<file path="src/rtl/fp_regfile_ctx_xfer.sv">
// Context save/restore sequencer moving F0..F31 between the FP regfile and a word-aligned memory area.
// Latency: save 2 cycles/word, restore 3 cycles/word (gnt high, rvalid one cycle after gnt), plus a done cycle.
// Backpressure: a request is held with stable address/data until mem_gnt_i; restore waits for mem_rvalid_i.
module fp_regfile_ctx_xfer #(
  parameter int DATA_WIDTH = 32,
  parameter int ADDR_WIDTH = 32
) (
  input  logic                  clk,
  input  logic                  rst_n,
  input  logic                  start_i,
  input  logic                  mode_i,
  input  logic [ADDR_WIDTH-1:0] base_addr_i,
  output logic                  busy_o,
  output logic                  done_o,
  output logic [4:0]            rf_raddr_o,
  input  logic [DATA_WIDTH-1:0] rf_rdata_i,
  output logic                  rf_we_o,
  output logic [4:0]            rf_waddr_o,
  output logic [DATA_WIDTH-1:0] rf_wdata_o,
  output logic                  mem_req_o,
  output logic                  mem_we_o,
  output logic [ADDR_WIDTH-1:0] mem_addr_o,
  output logic [DATA_WIDTH-1:0] mem_wdata_o,
  input  logic                  mem_gnt_i,
  input  logic                  mem_rvalid_i,
  input  logic [DATA_WIDTH-1:0] mem_rdata_i
);

  typedef enum logic [2:0] {
    IDLE     = 3'd0,
    SAVE_RD  = 3'd1,
    SAVE_REQ = 3'd2,
    RST_REQ  = 3'd3,
    RST_WAIT = 3'd4,
    RST_WR   = 3'd5,
    DONE     = 3'd6
  } state_t;

  localparam logic [4:0]            LAST_IDX   = 5'd31;
  localparam logic [ADDR_WIDTH-1:0] ALIGN_MASK = ~(ADDR_WIDTH'(3));

  state_t                  state_q, state_d;
  logic [4:0]              idx_q, idx_d;
  logic [ADDR_WIDTH-1:0]   base_q, base_d;
  logic [DATA_WIDTH-1:0]   data_q, data_d;

  // State, word index, area base and the single data holding register.
  always_ff @(posedge clk) begin
    if (!rst_n) begin
      state_q <= IDLE;
      idx_q   <= 5'd0;
      base_q  <= '0;
      data_q  <= '0;
    end else begin
      state_q <= state_d;
      idx_q   <= idx_d;
      base_q  <= base_d;
      data_q  <= data_d;
    end
  end

  // Next-state and datapath updates; gnt/rvalid only steer registers, never outputs.
  always_comb begin
    state_d = state_q;
    idx_d   = idx_q;
    base_d  = base_q;
    data_d  = data_q;
    case (state_q)
      IDLE: begin
        if (start_i) begin
          base_d  = base_addr_i & ALIGN_MASK;
          idx_d   = 5'd0;
          state_d = mode_i ? RST_REQ : SAVE_RD;
        end
      end
      SAVE_RD: begin
        data_d  = rf_rdata_i;
        state_d = SAVE_REQ;
      end
      SAVE_REQ: begin
        if (mem_gnt_i) begin
          if (idx_q == LAST_IDX) begin
            state_d = DONE;
          end else begin
            idx_d   = idx_q + 5'd1;
            state_d = SAVE_RD;
          end
        end
      end
      RST_REQ: begin
        if (mem_gnt_i) begin
          state_d = RST_WAIT;
        end
      end
      RST_WAIT: begin
        if (mem_rvalid_i) begin
          data_d  = mem_rdata_i;
          state_d = RST_WR;
        end
      end
      RST_WR: begin
        if (idx_q == LAST_IDX) begin
          state_d = DONE;
        end else begin
          idx_d   = idx_q + 5'd1;
          state_d = RST_REQ;
        end
      end
      DONE: begin
        state_d = IDLE;
      end
      default: begin
        state_d = IDLE;
      end
    endcase
  end

  // Outputs decode the registered state; addresses wrap modulo 2^ADDR_WIDTH.
  assign busy_o      = (state_q != IDLE);
  assign done_o      = (state_q == DONE);
  assign rf_raddr_o  = idx_q;
  assign rf_we_o     = (state_q == RST_WR);
  assign rf_waddr_o  = idx_q;
  assign rf_wdata_o  = data_q;
  assign mem_req_o   = (state_q == SAVE_REQ) || (state_q == RST_REQ);
  assign mem_we_o    = (state_q == SAVE_REQ);
  assign mem_addr_o  = base_q + ADDR_WIDTH'({idx_q, 2'b00});
  assign mem_wdata_o = data_q;

endmodule

</file>
<file path="config.mk">
export PLATFORM = ihp-sg13g2
export DESIGN_NAME = fp_regfile_ctx_xfer
export DESIGN_NICKNAME = d
export VERILOG_FILES = /design/src/rtl/fp_regfile_ctx_xfer.sv
export SDC_FILE = /design/constraint.sdc
export NUM_CORES = 1
export LEC_CHECK = 0
export BUFFER_PORTS_ARGS = -buffer_cell sg13g2_buf_2
export CAP_MARGIN = 20
export CORE_MARGIN = 20
export CORE_UTILIZATION = 45
export DETAILED_ROUTE_END_ITERATION = 6
export PLACE_DENSITY = 0.72
export SETUP_SLACK_MARGIN = 0.15
export SLEW_MARGIN = 20
export SYNTH_ARGS = -nofsm -noshare
export SYNTH_HDL_FRONTEND = slang
export SYNTH_SLANG_ARGS = --single-unit
export TNS_END_PERCENT = 50
</file>
<file path="constraint.sdc">
create_clock -name clk -period 1.6 [get_ports clk]
set_input_delay 0.08 -clock clk [delete_from_list [all_inputs] [get_ports clk]]
set_output_delay 0.08 -clock clk [all_outputs]
set_load 0.05 [all_outputs]
</file>
# After elaboration in Yosys (flattened, before gate mapping)
# Index checks and enable logic that the tools add are counted.
[totals]
in_bits = 102
elab_cells = 40
out_inout_bits = 111
regBits = 70
[op_classes]
n_eq_ne = 11
addsub = 2
n_reduce_logical = 9
mux = 14
[ops]
columns = ["operator", "count"]
rows = [
  ["$pmux W32 S2", 1],
  ["$add A32 B7 Y32", 1],
  ["$mux W32", 1],
  ["$mux W3", 6],
  ["$pmux W3 S6", 1],
  ["$mux W5", 3],
  ["$pmux W5 S3", 1],
  ["$eq A3 B3 Y1 const B", 3],
  ["$eq A3 B2 Y1 const B", 2],
  ["$ne A2 B2 Y1 const B", 3],
  ["$reduce_bool A3 Y1", 2],
  ["$add A5 B1 Y5 const B", 1],
  ["$eq A5 B5 Y1 const B", 1],
  ["$reduce_and A2 Y1", 2],
  ["$reduce_and A4 Y1", 1],
  ["$eq A3 B1 Y1 const B", 1],
  ["$logic_not A3 Y1", 1],
  ["$reduce_and A3 Y1", 1],
  ["$mux W2", 1],
  ["$ne A2 B1 Y1 const B", 1],
  ["$reduce_bool A2 Y1", 1],
  ["$logic_or A1 B1 Y1", 1],
]

# Logic depth before layout (Yosys ltp)
# Gate-level depths: netlist of the first run.
[depth]
depth_word = 4
ltp_mapped = 8
depth_no_buf = 6

# Worst setup path after synthesis of the first run
# Ideal clock, no wire load.
[synth_path]
path_kind = "register to output"
from = "register idx_q[0], in the netlist rf_raddr_o[0]"
to = "output mem_addr_o[19]"
required_ps = 1520
path_slack_ps = -10
n_path_buf = 2
arrival_time_ps = 1530
stages_incl_launch_ff = 9
path_cell_list = "dfrbpq_1 > buf_4 > a22oi_1 > o21ai_1 > o21ai_1 > a21oi_2 > buf_4 > nand4_1 > xnor2_1"
[synth_between]
elab_chain_len = 1
[synth_rtl]
columns = ["item", "line_no", "rtl"]
rows = [
  ["start, declared", "43", "logic [4:0] idx_q, idx_d;"],
  ["start signal, assigned", "56", "idx_q <= idx_d;"],
  ["$add A32 B7 Y32", "127", "assign mem_addr_o = base_q + ADDR_WIDTH'({idx_q, 2'b00});"],
  ["end, declared", "22", "output logic [ADDR_WIDTH-1:0] mem_addr_o,"],
]
# Every way passes these cells.

# Final worst setup path of the first run
[layout_path]
from = "register idx_q[0], in the netlist rf_raddr_o[0]"
to = "output mem_addr_o[4]"
# The elaborated chain is that of the path after synthesis.

==> results of run 1 <==
[worst min-delay path by stage]
stage	endpoint	cells past startpoint
after global placement	mem_wdata_o[7]	2
after floorplan	state_q[1]	3
after CTS	base_q[11]	3
final	base_q[25]	3
after detailed placement	mem_wdata_o[8]	2
after global routing	base_q[30]	3
[flip-flops by register name, summed over array words and instances (netlist names)]
register / count
state_q: 3
base_q: 30
rf_raddr_o: 5
mem_wdata_o: 32
[where the power goes]
group / switching [mW] / internal (mW)
Combinational: 1.18 / 0.825
Clock: 0.501 / 0.771
Sequential: 0.145 / 2.69
Total: 1.82 / 4.29
[cells in the final DEF, fill, tap and decap left out, drive strengths merged, types with 2 or more instances in the layout]
| cell | synthesis | final |
|---|---|---|
| nor3 | 5 | 5 |
| nor2 | 22 | 22 |
| buf | 77 | 310 |
| nand2b | 36 | 36 |
| a21oi | 43 | 43 |
| a22oi | 7 | 7 |
| dlygate4sd3 | 0 | 11 |
| inv | 11 | 21 |
| and2 | 35 | 35 |
| tiehi | 1 | 70 |
| tielo | 1 | 2 |
| o21ai | 12 | 12 |
| xor2 | 8 | 8 |
| nor2b | 3 | 3 |
| and3 | 3 | 3 |
| nand3 | 15 | 15 |
| mux2 | 62 | 62 |
| nand2 | 45 | 45 |
| and4 | 4 | 4 |
| nand4 | 9 | 9 |
| dfrbpq | 70 | 70 |
| nor4 | 3 | 3 |
| xnor2 | 26 | 26 |
[metrics by stage]
step | power [mW] | hold slack, ns | setup TNS (ns) | setup slack, ns | instances
floorplan | 4.224 | 0.2508 | 0 | 0.1041 | 571
global placement | 4.682 | 0.3011 | 0 | 0.1516 | 747
detailed placement | 4.717 | 0.3051 | 0 | 0.05951 | 747
CTS | 6.091 | 0.001559 | -2.502 | -0.1700 | 801
global route | 6.368 | -0.0001501 | -6.261 | -0.3109 | 825
finish | 6.115 | 0.01731 | -2.836 | -0.1911 | 825
[routing by layer]
metal	track usage [%]	up-vias	wire (µm)
Metal1	-	2253	-
Metal5	0	-	0
Metal4	0.1947	0	478
Metal2	24.12	1881	11890
Metal3	12.56	81	8126
[logic make-up after synthesis]
| kind of cell | count (synthesis) | share of synthesized area, % |
|---|---|---|
| buf+inv | 88 | 8.868 |
| compound gates | 63 | 7.432 |
| other cells | 2 | 0.1819 |
| simple gates | 182 | 20.26 |
| mux | 62 | 14.10 |
| xor+xnor | 34 | 6.185 |
| flops | 70 | 42.98 |
[tightest hold or removal path: cells and delay by family]
kind,cells,cell delay (ns)
AND/OR/NAND/NOR,1,0.07
multiplexers,1,0.11
buffers and inverters,1,0.06
[timing repair]
item / CTS / global route
resized for setup: 48 / 31
setup buffers: 26 / 14
pin swaps: 15 / 13
hold buffers: 1 / 10
setup endpoints to repair: 26 / 38
hold endpoints to repair: 4 / 10
[layout make-up]
type / count / area (µm²) / share of cell area, %
multi-input cells: 341 / 3843 / 33.52
flip-flops and latches: 70 / 3446 / 30.05
repair buffers: 304 / 3148 / 27.46
tie cells: 72 / 522.5 / 4.558
clock buffers: 17 / 391.9 / 3.418
inverters: 11 / 59.88 / 0.5222
clock inverters: 10 / 54.43 / 0.4748
==> results.py, run 1 <==
metrics = {
    "clocking": {
        "clock-sinks": 70,
        "path_clk_slew_ns": 0.04,
        "clockRootBuffer": "buf_4",
        "htreeDepth": 4,
        "ctsLongestPathBuffers": 2,
        "cts_buffers": 17,
        "clk_latency_ns": 0.33,
        "tritoncts": "built",
    },
    "layout": {
        "fin_area_um2": 11470,
        "n_fill_cell": 857,
        "syn2layout_area_growth_pct": 43.68,
        "drive_above_1_share_pct": 31.64,
        "nNetsFinal": 919,
        "fin_util_pct": 67.09,
        "n_antenna_cell": 0,
    },
    "flow_run": {
        "cap_violations": 0,
    },
    "detailed_routing": {
        "ant_nets": 0,
        "drc": 0,
        "drt_iter0_markers": 158,
        "wire_per_inst_um": 24.84,
        "wirelength_um": 20490,
        "num_vias": 4215,
        "viasPerCell": 5.109,
        "dr.pass1.iters": 4,
    },
    "grt": {
        "grt_pass1_wl_um": 30330,
        "grt_max_degree": 17,
        "grt_pass1_vias": 4392,
        "overflow": 0,
        "grt_antenna_before_repair": 0,
        "grt_usage_pct": 8.861,
    },
    "timing": {
        "slew_violations": 0,
        "finClkSkew_ns": 0.005427,
        "clock.fmax_mhz": 558.3,
        "fin_crit_sh_pct": 111.9,
        "maxSlewHeadroom_pct": 89.93,
        "rsz0062_at_grt": "true",
        "worstMarginPinSlew_ns": 0.2524,
        "report.final.hold_viol_count": 0,
        "setup_ws_ns": -0.1911,
        "fin_crit_ns": 1.791,
        "drv_fanout": 1,
        "setup_viol": 24,
    },
    "place": {
        "hpwl_um": 16100,
        "place_area_um2": 10090,
        "gp_congestion": 0.6104,
        "portBuffers": 208,
    },
    "setup_path": {
        "reg2reg_depth": 7,
        "cp_top_family": "buffers and inverters",
        "crit_arrival_ns": 1.71,
        "crit_cells": 16,
        "r2r_start": "rf_raddr_o[1]",
        "cpPeakStageDelay_ns": 0.19,
        "cp_slowest_cell": "dfrbpq_2",
        "startpoint_type": "flip-flop",
        "worstSetupEndpointType": "primary output",
        "r2r_slack_ns": 0.21,
        "crit_fanout": 2,
        "crit_chain": "a22oi_1 > buf_1 > buf_1 > buf_1 > buf_1 > buf_2 > buf_2 > buf_2 > buf_1 > buf_1 > buf_1 > buf_2 > buf_2 > nor2_2 > xnor2_1 > buf_8",
        "crit_path_end": "mem_addr_o[4]",
        "r2r_end": "rf_raddr_o[1]",
        "crit_start": "rf_raddr_o[0]",
        "cp.required_ns": 1.52,
        "worstPathBufferInverterCount": 13,
        "path_class": "reg -> out",
        "cpMostUsedCell": "buf_1",
    },
    "yosys": {
        "synth_top_area_share_pct": 42.98,
        "synth_most_common_cell": "dfrbpq_1",
        "netlist-cell-type-count": 33,
        "yosys_warnings": 1,
        "yosysSeqAreaShare_pct": 42.98,
        "synth.area.top_cells": "dfrbpq_1, mux2_1, buf_1",
        "syn_inst": 501,
        "synth_commonest_cells": "dfrbpq_1, mux2_1, buf_1",
        "synth_top_cell_by_area": "dfrbpq_1",
        "ys.flop_type": "dfrbpq_1",
        "syn_area_um2": 7980,
        "synth_seq_cells": 70,
        "syn_area_per_cell_um2": 15.93,
    },
    "floorplanning": {
        "fp.dieArea_um2": 29990,
        "die_y_um": 173.2,
        "die_w_um": 173.2,
        "ios": 213,
        "row_count": 34,
        "initial_core_util_pct": 46.70,
        "n_tap_cell": 0,
        "core_um2": 17090,
    },
    "outcome": {
        "violations": "fanout limit, setup timing",
        "status": "complete, but fails checks",
    },
    "power_and_ir_drop": {
        "irDropWorstVdd_mv": 7.545,
        "p_leak_nw": 437.9,
        "p_per_area_nw_per_um2": 533.4,
    },
    "min_path": {
        "hold_start": "base_addr_i[25]",
        "hp-class": "in -> reg",
    },
}
(Power assumes the default switching activity.)
==> inputs of run 2 (changes only) <==
- ABC_AREA: not set -> 1
- PLACE_DENSITY: 0.72 -> 0.74
==> run 2 against run 1 <==
Against the previous run:
- largest cell class is now non-clock buffers
- core utilization up 12 points
- sequential share of layout area is 1.6 points lower
- the flow still finishes with violations (fanout limit, setup timing)
- sequential power increased by 23%
- largest power group is now combinational logic
- via count up 13%
==> results.py, run 2 <==
metrics = {
    "power_and_ir_drop": {
        "p_per_area_nw_per_um2": 733.5,
        "intPower_mw": 5.325,
        "power.clock.fraction_pct": 14.9,
        "pwr-share-seq_pct": 39.4,
        "irDropWorstVdd_mv": 10.55,
        "power.switching_mw": 3.523,
        "combPwrFrac_pct": 45.7,
        "switching_share_pct": 39.82,
        "p_total_mw": 8.849,
        "p_leak_nw": 328.3,
    },
    "timing": {
        "fin_crit_sh_pct": 142.7,
        "fin_hold_ws_ns": 0.01362,
        "report.final.hold_viol_count": 0,
        "clock.fmax_mhz": 438.0,
        "slew_violations": 0,
        "maxSlewHeadroom_pct": 90.00,
        "finClkSkew_ns": 0.004808,
        "setup_ws_ns": -0.6830,
        "fin_crit_ns": 2.283,
        "worstMarginPinSlew_ns": 0.2507,
        "rsz0062_at_grt": "true",
        "setup_viol": 23,
        "drv_fanout": 1,
    },
    "floorplanning": {
        "n_tap_cell": 0,
        "fp.dieArea_um2": 27890,
        "ios": 213,
        "die_w_um": 167.0,
        "initial_core_util_pct": 47.35,
        "die_y_um": 167.0,
        "row_count": 32,
        "core_um2": 15330,
    },
    "yosys": {
        "synth_top_area_share_pct": 47.25,
        "synth_seq_cells": 70,
        "syn_inst": 518,
        "ys.flop_type": "dfrbpq_1",
        "yosysSeqAreaShare_pct": 47.25,
        "syn_area_per_cell_um2": 14.01,
        "synth_most_common_cell": "a21oi_1",
        "yosys_warnings": 1,
        "synth_commonest_cells": "a21oi_1, o21ai_1, dfrbpq_1",
        "synth.area.top_cells": "dfrbpq_1, a21oi_1, o21ai_1",
        "netlist-cell-type-count": 25,
        "syn_area_um2": 7258,
        "synth_top_cell_by_area": "dfrbpq_1",
    },
    "layout": {
        "nNetsFinal": 1024,
        "drive_above_1_share_pct": 29.73,
        "largest_reg_flops": 32,
        "fin_util_pct": 78.71,
        "n_fill_cell": 593,
        "syn2layout_area_growth_pct": 66.22,
        "final_cell_mix": "buf_2, a21oi_1, buf_1",
        "final-seq-area_um2": 3438,
        "final_common_cell": "buf_2",
        "multiInputGateArea_um2": 3112,
        "n_antenna_cell": 0,
    },
    "setup_path": {
        "cpPeakStageDelay_ns": 0.19,
        "cp.required_ns": 1.52,
        "crit_chain": "nand2_2 > o21ai_1 > nand2_2 > nand2_2 > nand2_2 > nand2_2 > nand4_1 > nor3_2 > nand3_1 > nor3_2 > nand3_1 > buf_2 > nor2_2 > nand3_1 > nand2_1 > nand2_2 > buf_8",
        "cpMostUsedCell": "nand2_2",
        "crit_arrival_ns": 2.20,
        "cp_slowest_cell": "dfrbpq_2",
        "crit_fanout": 4,
        "cp_top_family": "simple AND/OR/NAND/NOR gates",
        "path_class": "reg -> out",
        "worstPathBufferInverterCount": 2,
        "worstSetupEndpointType": "primary output",
        "startpoint_type": "flip-flop",
    },
    "grt": {
        "grt_usage_pct": 10.37,
        "grt_antenna_before_repair": 0,
        "grt_pass1_wl_um": 33140,
        "grt_max_degree": 17,
        "grt_pass1_vias": 4820,
        "overflow": 0,
    },
    "place": {
        "gp_congestion": 0.6311,
        "portBuffers": 208,
        "hpwl_um": 16270,
    },
    "flow_run": {
        "cap_violations": 0,
    },
    "clocking": {
        "clockRootBuffer": "buf_4",
        "clock-sinks": 70,
        "htreeDepth": 4,
        "cts_buffers": 17,
        "clk_latency_ns": 0.33,
        "tritoncts": "built",
        "path_clk_slew_ns": 0.03,
        "ctsLongestPathBuffers": 2,
    },
    "detailed_routing": {
        "dr.pass1.iters": 4,
        "viasPerCell": 5.087,
        "num_vias": 4756,
        "wire_per_inst_um": 23.93,
        "drt_iter0_markers": 263,
        "drc": 0,
        "wirelength_um": 22380,
        "ant_nets": 0,
    },
    "outcome": {
        "violations": "fanout limit, setup timing",
        "status": "complete, but fails checks",
    },
    "min_path": {
        "hp-class": "in -> reg",
    },
}
run 2: cell count changes in the layout (fill, tap and decap cells not counted), moves of 10 or more:
cell	change
nand2_2	+10
a21oi_1	+63
xnor2_1	-10
nand2b_1	-33
o21ai_1	+60
nor2b_1	+31
mux2_1	-62
buf_1	+25
inv_1	+41
and2_1	-33
nand2_1	-17
dlygate4sd3_1	+62
nor2_1	-14
run 2: power groups by stage:
stage          sequential, mW  combinational, mW  clock [mW]
2_1_floorplan            3.94               2.02           0
3_3_place_gp             3.47               3.56           0
3_5_place_dp             3.49               3.60           0
4_1_cts                  3.47               3.90        1.34
5_1_grt                  3.54               4.26        1.42
6_report                 3.49               4.05        1.32
run 2: worst paths after layout:
check	startpoint	end	slack (ns)	depth (start not counted)
worst min register to register	base_q[31]	base_q[31]	0.31	2
worst max-delay path	base_q[2]	mem_addr_o[31]	-0.68	17
worst max register to register	rf_raddr_o[1]	rf_raddr_o[3]	0.17	13
worst min-delay path	mem_rvalid_i	state_q[2]	0.01	3
run 2: cell type report:
cell class,count,share of cell area [%]
multi-input combinational,325,25.79
clock buffer,22,3.549
inverter,53,2.436
tie,72,4.331
clock inverter,10,0.4512
sequential,70,28.50
timing repair buffer,383,34.94
run 2: kinds of logic (layout without fill, tap and decap cells):
family | count (synthesis) | in the layout | synth area share (%)
XOR/XNOR | 19 | 19 | 3.800
other | 2 | 72 | 0.2000
AO/OA/AOI/OAI | 184 | 184 | 23.20
AND/OR/NAND/NOR | 122 | 122 | 14.68
buffers and inverters | 121 | 468 | 10.88
flip-flops | 70 | 70 | 47.25
run 2: through the flow:
step	cells	setup TNS (ns)	area [µm²]	setup slack, ns
2_1_floorplan	588	-5.093	7787	-0.5662
3_3_place_gp	810	-1.542	9801	-0.2370
3_5_place_dp	810	-2.311	9801	-0.3061
4_1_cts	927	-9.772	11820	-0.5990
5_1_grt	935	-17.00	12060	-0.9254
6_report	935	-12.52	12060	-0.6830
run 2: worst reg2reg max path: stages (launching register included):
cell      delay (ns)
dfrbpq_2        0.20
buf_1           0.08
buf_1           0.08
nand2_1         0.07
inv_1           0.06
nand2_1         0.10
nor2_2          0.09
inv_1           0.06
nor2_1          0.10
o21ai_1         0.08
nand2_1         0.10
inv_1           0.10
o21ai_1         0.05
and3_1          0.13
run 2: per-layer routing:
| layer | vias to the layer above | routed length (µm) | share of wire, % | track usage [%] |
|---|---|---|---|---|
| Metal5 | - | 0 | 0 | 0 |
| Metal2 | 2134 | 12130 | 54 | 26.99 |
| Metal3 | 138 | 9408 | 42 | 15.32 |
| Metal4 | 0 | 842 | 3.8 | 0.6576 |
| Metal1 | 2484 | - | - | - |
run 2: what timing repair did:
item / 4_1_cts / 5_1_grt
endpoints found under the hold margin: 62 / 0
setup endpoints to repair: 25 / 60
gates resized for setup: 41 / 36
setup buffers: 12 / 8
hold buffers: 73 / 0
pin swaps: 6 / 10
cloned: 0 / 0
==> inputs of run 3 (changes only) <==
- CAP_MARGIN: 20 -> not set
- SKIP_LAST_GASP: not set -> 1
==> run 3 against run 2 <==
Against the previous run:
- the flow still finishes with violations (fanout limit, setup timing)
- final area down 0.18%
- non-clock buffer count unchanged
- sequential power about the same
- maximum frequency down 3.4%
- total power down 0.48%
- global-route usage down 0.14 points
- sequential share of layout area up 0.051 points
- routed wire length up 2.2%
- worst setup slack worse by 0.080 ns
==> results.py, run 3 (synthesized netlist as in run 2, its figures left out) <==
metrics = {
    "outcome": {
        "status": "complete, but fails checks",
        "violations": "fanout limit, setup timing",
    },
    "flow_run": {
        "cap_violations": 0,
    },
    "grt": {
        "grt_pass1_wl_um": 32710,
        "grt_usage_pct": 10.23,
        "grt_antenna_before_repair": 0,
        "grt_max_degree": 17,
        "overflow": 0,
        "grt_pass1_vias": 4802,
    },
    "setup_path": {
        "r2r_end": "rf_raddr_o[3]",
        "crit_fanout": 4,
        "cp.required_ns": 1.52,
        "crit_chain": "nor2_2 > o21ai_1 > nand2_2 > nand2_2 > nand2_2 > nand2_2 > nand4_1 > buf_2 > buf_4 > buf_8 > buf_2 > buf_2 > buf_1 > buf_1 > buf_1 > buf_2 > buf_8 > nor3_2 > xnor2_1 > buf_8",
        "worstSetupEndpointType": "primary output",
        "startpoint_type": "flip-flop",
        "r2r_start": "rf_raddr_o[1]",
        "path_class": "reg -> out",
        "cpPeakStageDelay_ns": 0.20,
        "crit_arrival_ns": 2.28,
        "crit_start": "rf_raddr_o[1]",
        "cp_slowest_cell": "dfrbpq_2",
        "reg2reg_depth": 13,
        "r2r_slack_ns": 0.17,
    },
    "clocking": {
        "ctsLongestPathBuffers": 2,
        "cts_buffers": 17,
        "clock-sinks": 70,
        "htreeDepth": 4,
        "path_clk_slew_ns": 0.03,
        "clk_latency_ns": 0.33,
        "clockRootBuffer": "buf_4",
        "tritoncts": "built",
    },
    "timing": {
        "rsz0062_at_grt": "true",
        "worstMarginPinSlew_ns": 0.2507,
        "fin_hold_ws_ns": 0.01747,
        "slew_violations": 0,
        "report.final.hold_viol_count": 0,
        "clock.fmax_mhz": 423.2,
        "maxSlewHeadroom_pct": 90.00,
        "setup_viol": 23,
        "finClkSkew_ns": 0.005975,
        "fin_crit_sh_pct": 147.7,
        "setup_ws_ns": -0.7627,
        "drv_fanout": 1,
        "fin_crit_ns": 2.363,
    },
    "detailed_routing": {
        "drt_iter0_markers": 218,
        "wire_per_inst_um": 24.47,
        "ant_nets": 0,
        "viasPerCell": 5.168,
        "wirelength_um": 22880,
        "dr.pass1.iters": 4,
        "drc": 0,
        "num_vias": 4832,
    },
    "layout": {
        "nNetsFinal": 1024,
        "syn2layout_area_growth_pct": 65.93,
        "drive_above_1_share_pct": 30.05,
        "fin_area_um2": 12040,
        "multiInputGateArea_um2": 3097,
        "final_cell_mix": "buf_2, a21oi_1, buf_1",
        "final-seq-area_um2": 3438,
        "largest_reg_flops": 32,
        "n_antenna_cell": 0,
        "final_common_cell": "buf_2",
        "fin_cells": 935,
        "n_fill_cell": 604,
    },
    "floorplanning": {
        "die_w_um": 167.0,
        "row_count": 32,
        "ios": 213,
        "core_um2": 15330,
        "fp.dieArea_um2": 27890,
        "die_y_um": 167.0,
        "n_tap_cell": 0,
        "initial_core_util_pct": 47.35,
    },
    "power_and_ir_drop": {
        "p_per_area_nw_per_um2": 731.3,
        "irDropWorstVdd_mv": 11.32,
        "p_total_mw": 8.806,
        "p_leak_nw": 325.1,
    },
    "min_path": {
        "holdPathStages": 4,
        "hp-class": "in -> reg",
        "holdPathEnd": "mem_wdata_o[13]",
        "hold_start": "mem_rdata_i[13]",
    },
    "place": {
        "place_ws_ns": -0.3061,
        "place_area_um2": 9801,
        "hpwl_um": 16270,
        "gp_congestion": 0.6311,
        "placedCellCount": 810,
        "portBuffers": 208,
    },
}
## run 3: cell types whose count changed in the layout (fill, tap and decap cells not counted)
cell	before	now
buf_1	93	86
buf_2	194	199
buf_4	5	10
buf_8	40	37
inv_2	0	1
inv_4	1	0
nand2_1	26	28
nand2_2	12	10
nor2_1	7	8
nor2_2	9	8
nor2b_1	34	35
nor2b_2	3	2
## run 3: cell type report
class	count	share of cell area, %
clock inverters	10	0.4520
multi-input cells	325	25.72
inverters	53	2.411
clock buffers	22	3.556
repair buffers	383	34.97
flip-flops and latches	70	28.55
tie cells	72	4.339
## run 3: repair_timing
item	CTS	global route
hold buffers	73	0
setup buffers	12	8
pin swaps	5	9
resized for setup	15	57
endpoints found under the setup margin	25	62
endpoints found under the hold margin	62	0
## run 3: critical path: cells and delay by family, from the launching register on
family | cells | cell delay (ns)
AOI/OAI and AO/OA | 1 | 0.17
xor gates and xnor gates | 1 | 0.14
buffers and inverters | 11 | 0.95
DFF | 1 | 0.20
and+or+nand+nor | 7 | 0.50
## run 3: power breakdown
| part | switching, mW | internal [mW] |
|---|---|---|
| Combinational | 2.70 | 1.30 |
| Clock | 0.513 | 0.806 |
| Sequential | 0.310 | 3.18 |
| Total | 3.53 | 5.28 |
## run 3: through the flow
step | setup TNS, ns | utilization, %
finish | -13.91 | 78.56
global route | -17.62 | 78.56
CTS | -10.12 | 76.01
detailed placement | -2.311 | 63.94
global placement | -1.542 | 63.94
floorplan | -5.093 | -
## run 3: worst max path at each step
| stage | slack, ns | cells past startpoint | to |
|---|---|---|---|
| after floorplan | -0.57 | 14 | mem_addr_o[28] |
| after global placement | -0.24 | 15 | mem_addr_o[31] |
| after detailed placement | -0.31 | 15 | mem_addr_o[31] |
| after CTS | -0.60 | 17 | mem_addr_o[31] |
| after global routing | -0.93 | 18 | mem_addr_o[31] |
| final | -0.76 | 20 | mem_addr_o[12] |
## run 3: per-layer routing
| layer | global-route usage, % | share of wire (%) | wire, µm |
|---|---|---|---|
| Metal2 | 26.30 | 53 | 12110 |
| Metal3 | 15.37 | 42 | 9530 |
| Metal4 | 0.6415 | 5.4 | 1237 |
| Metal5 | 0 | 0 | 0 |
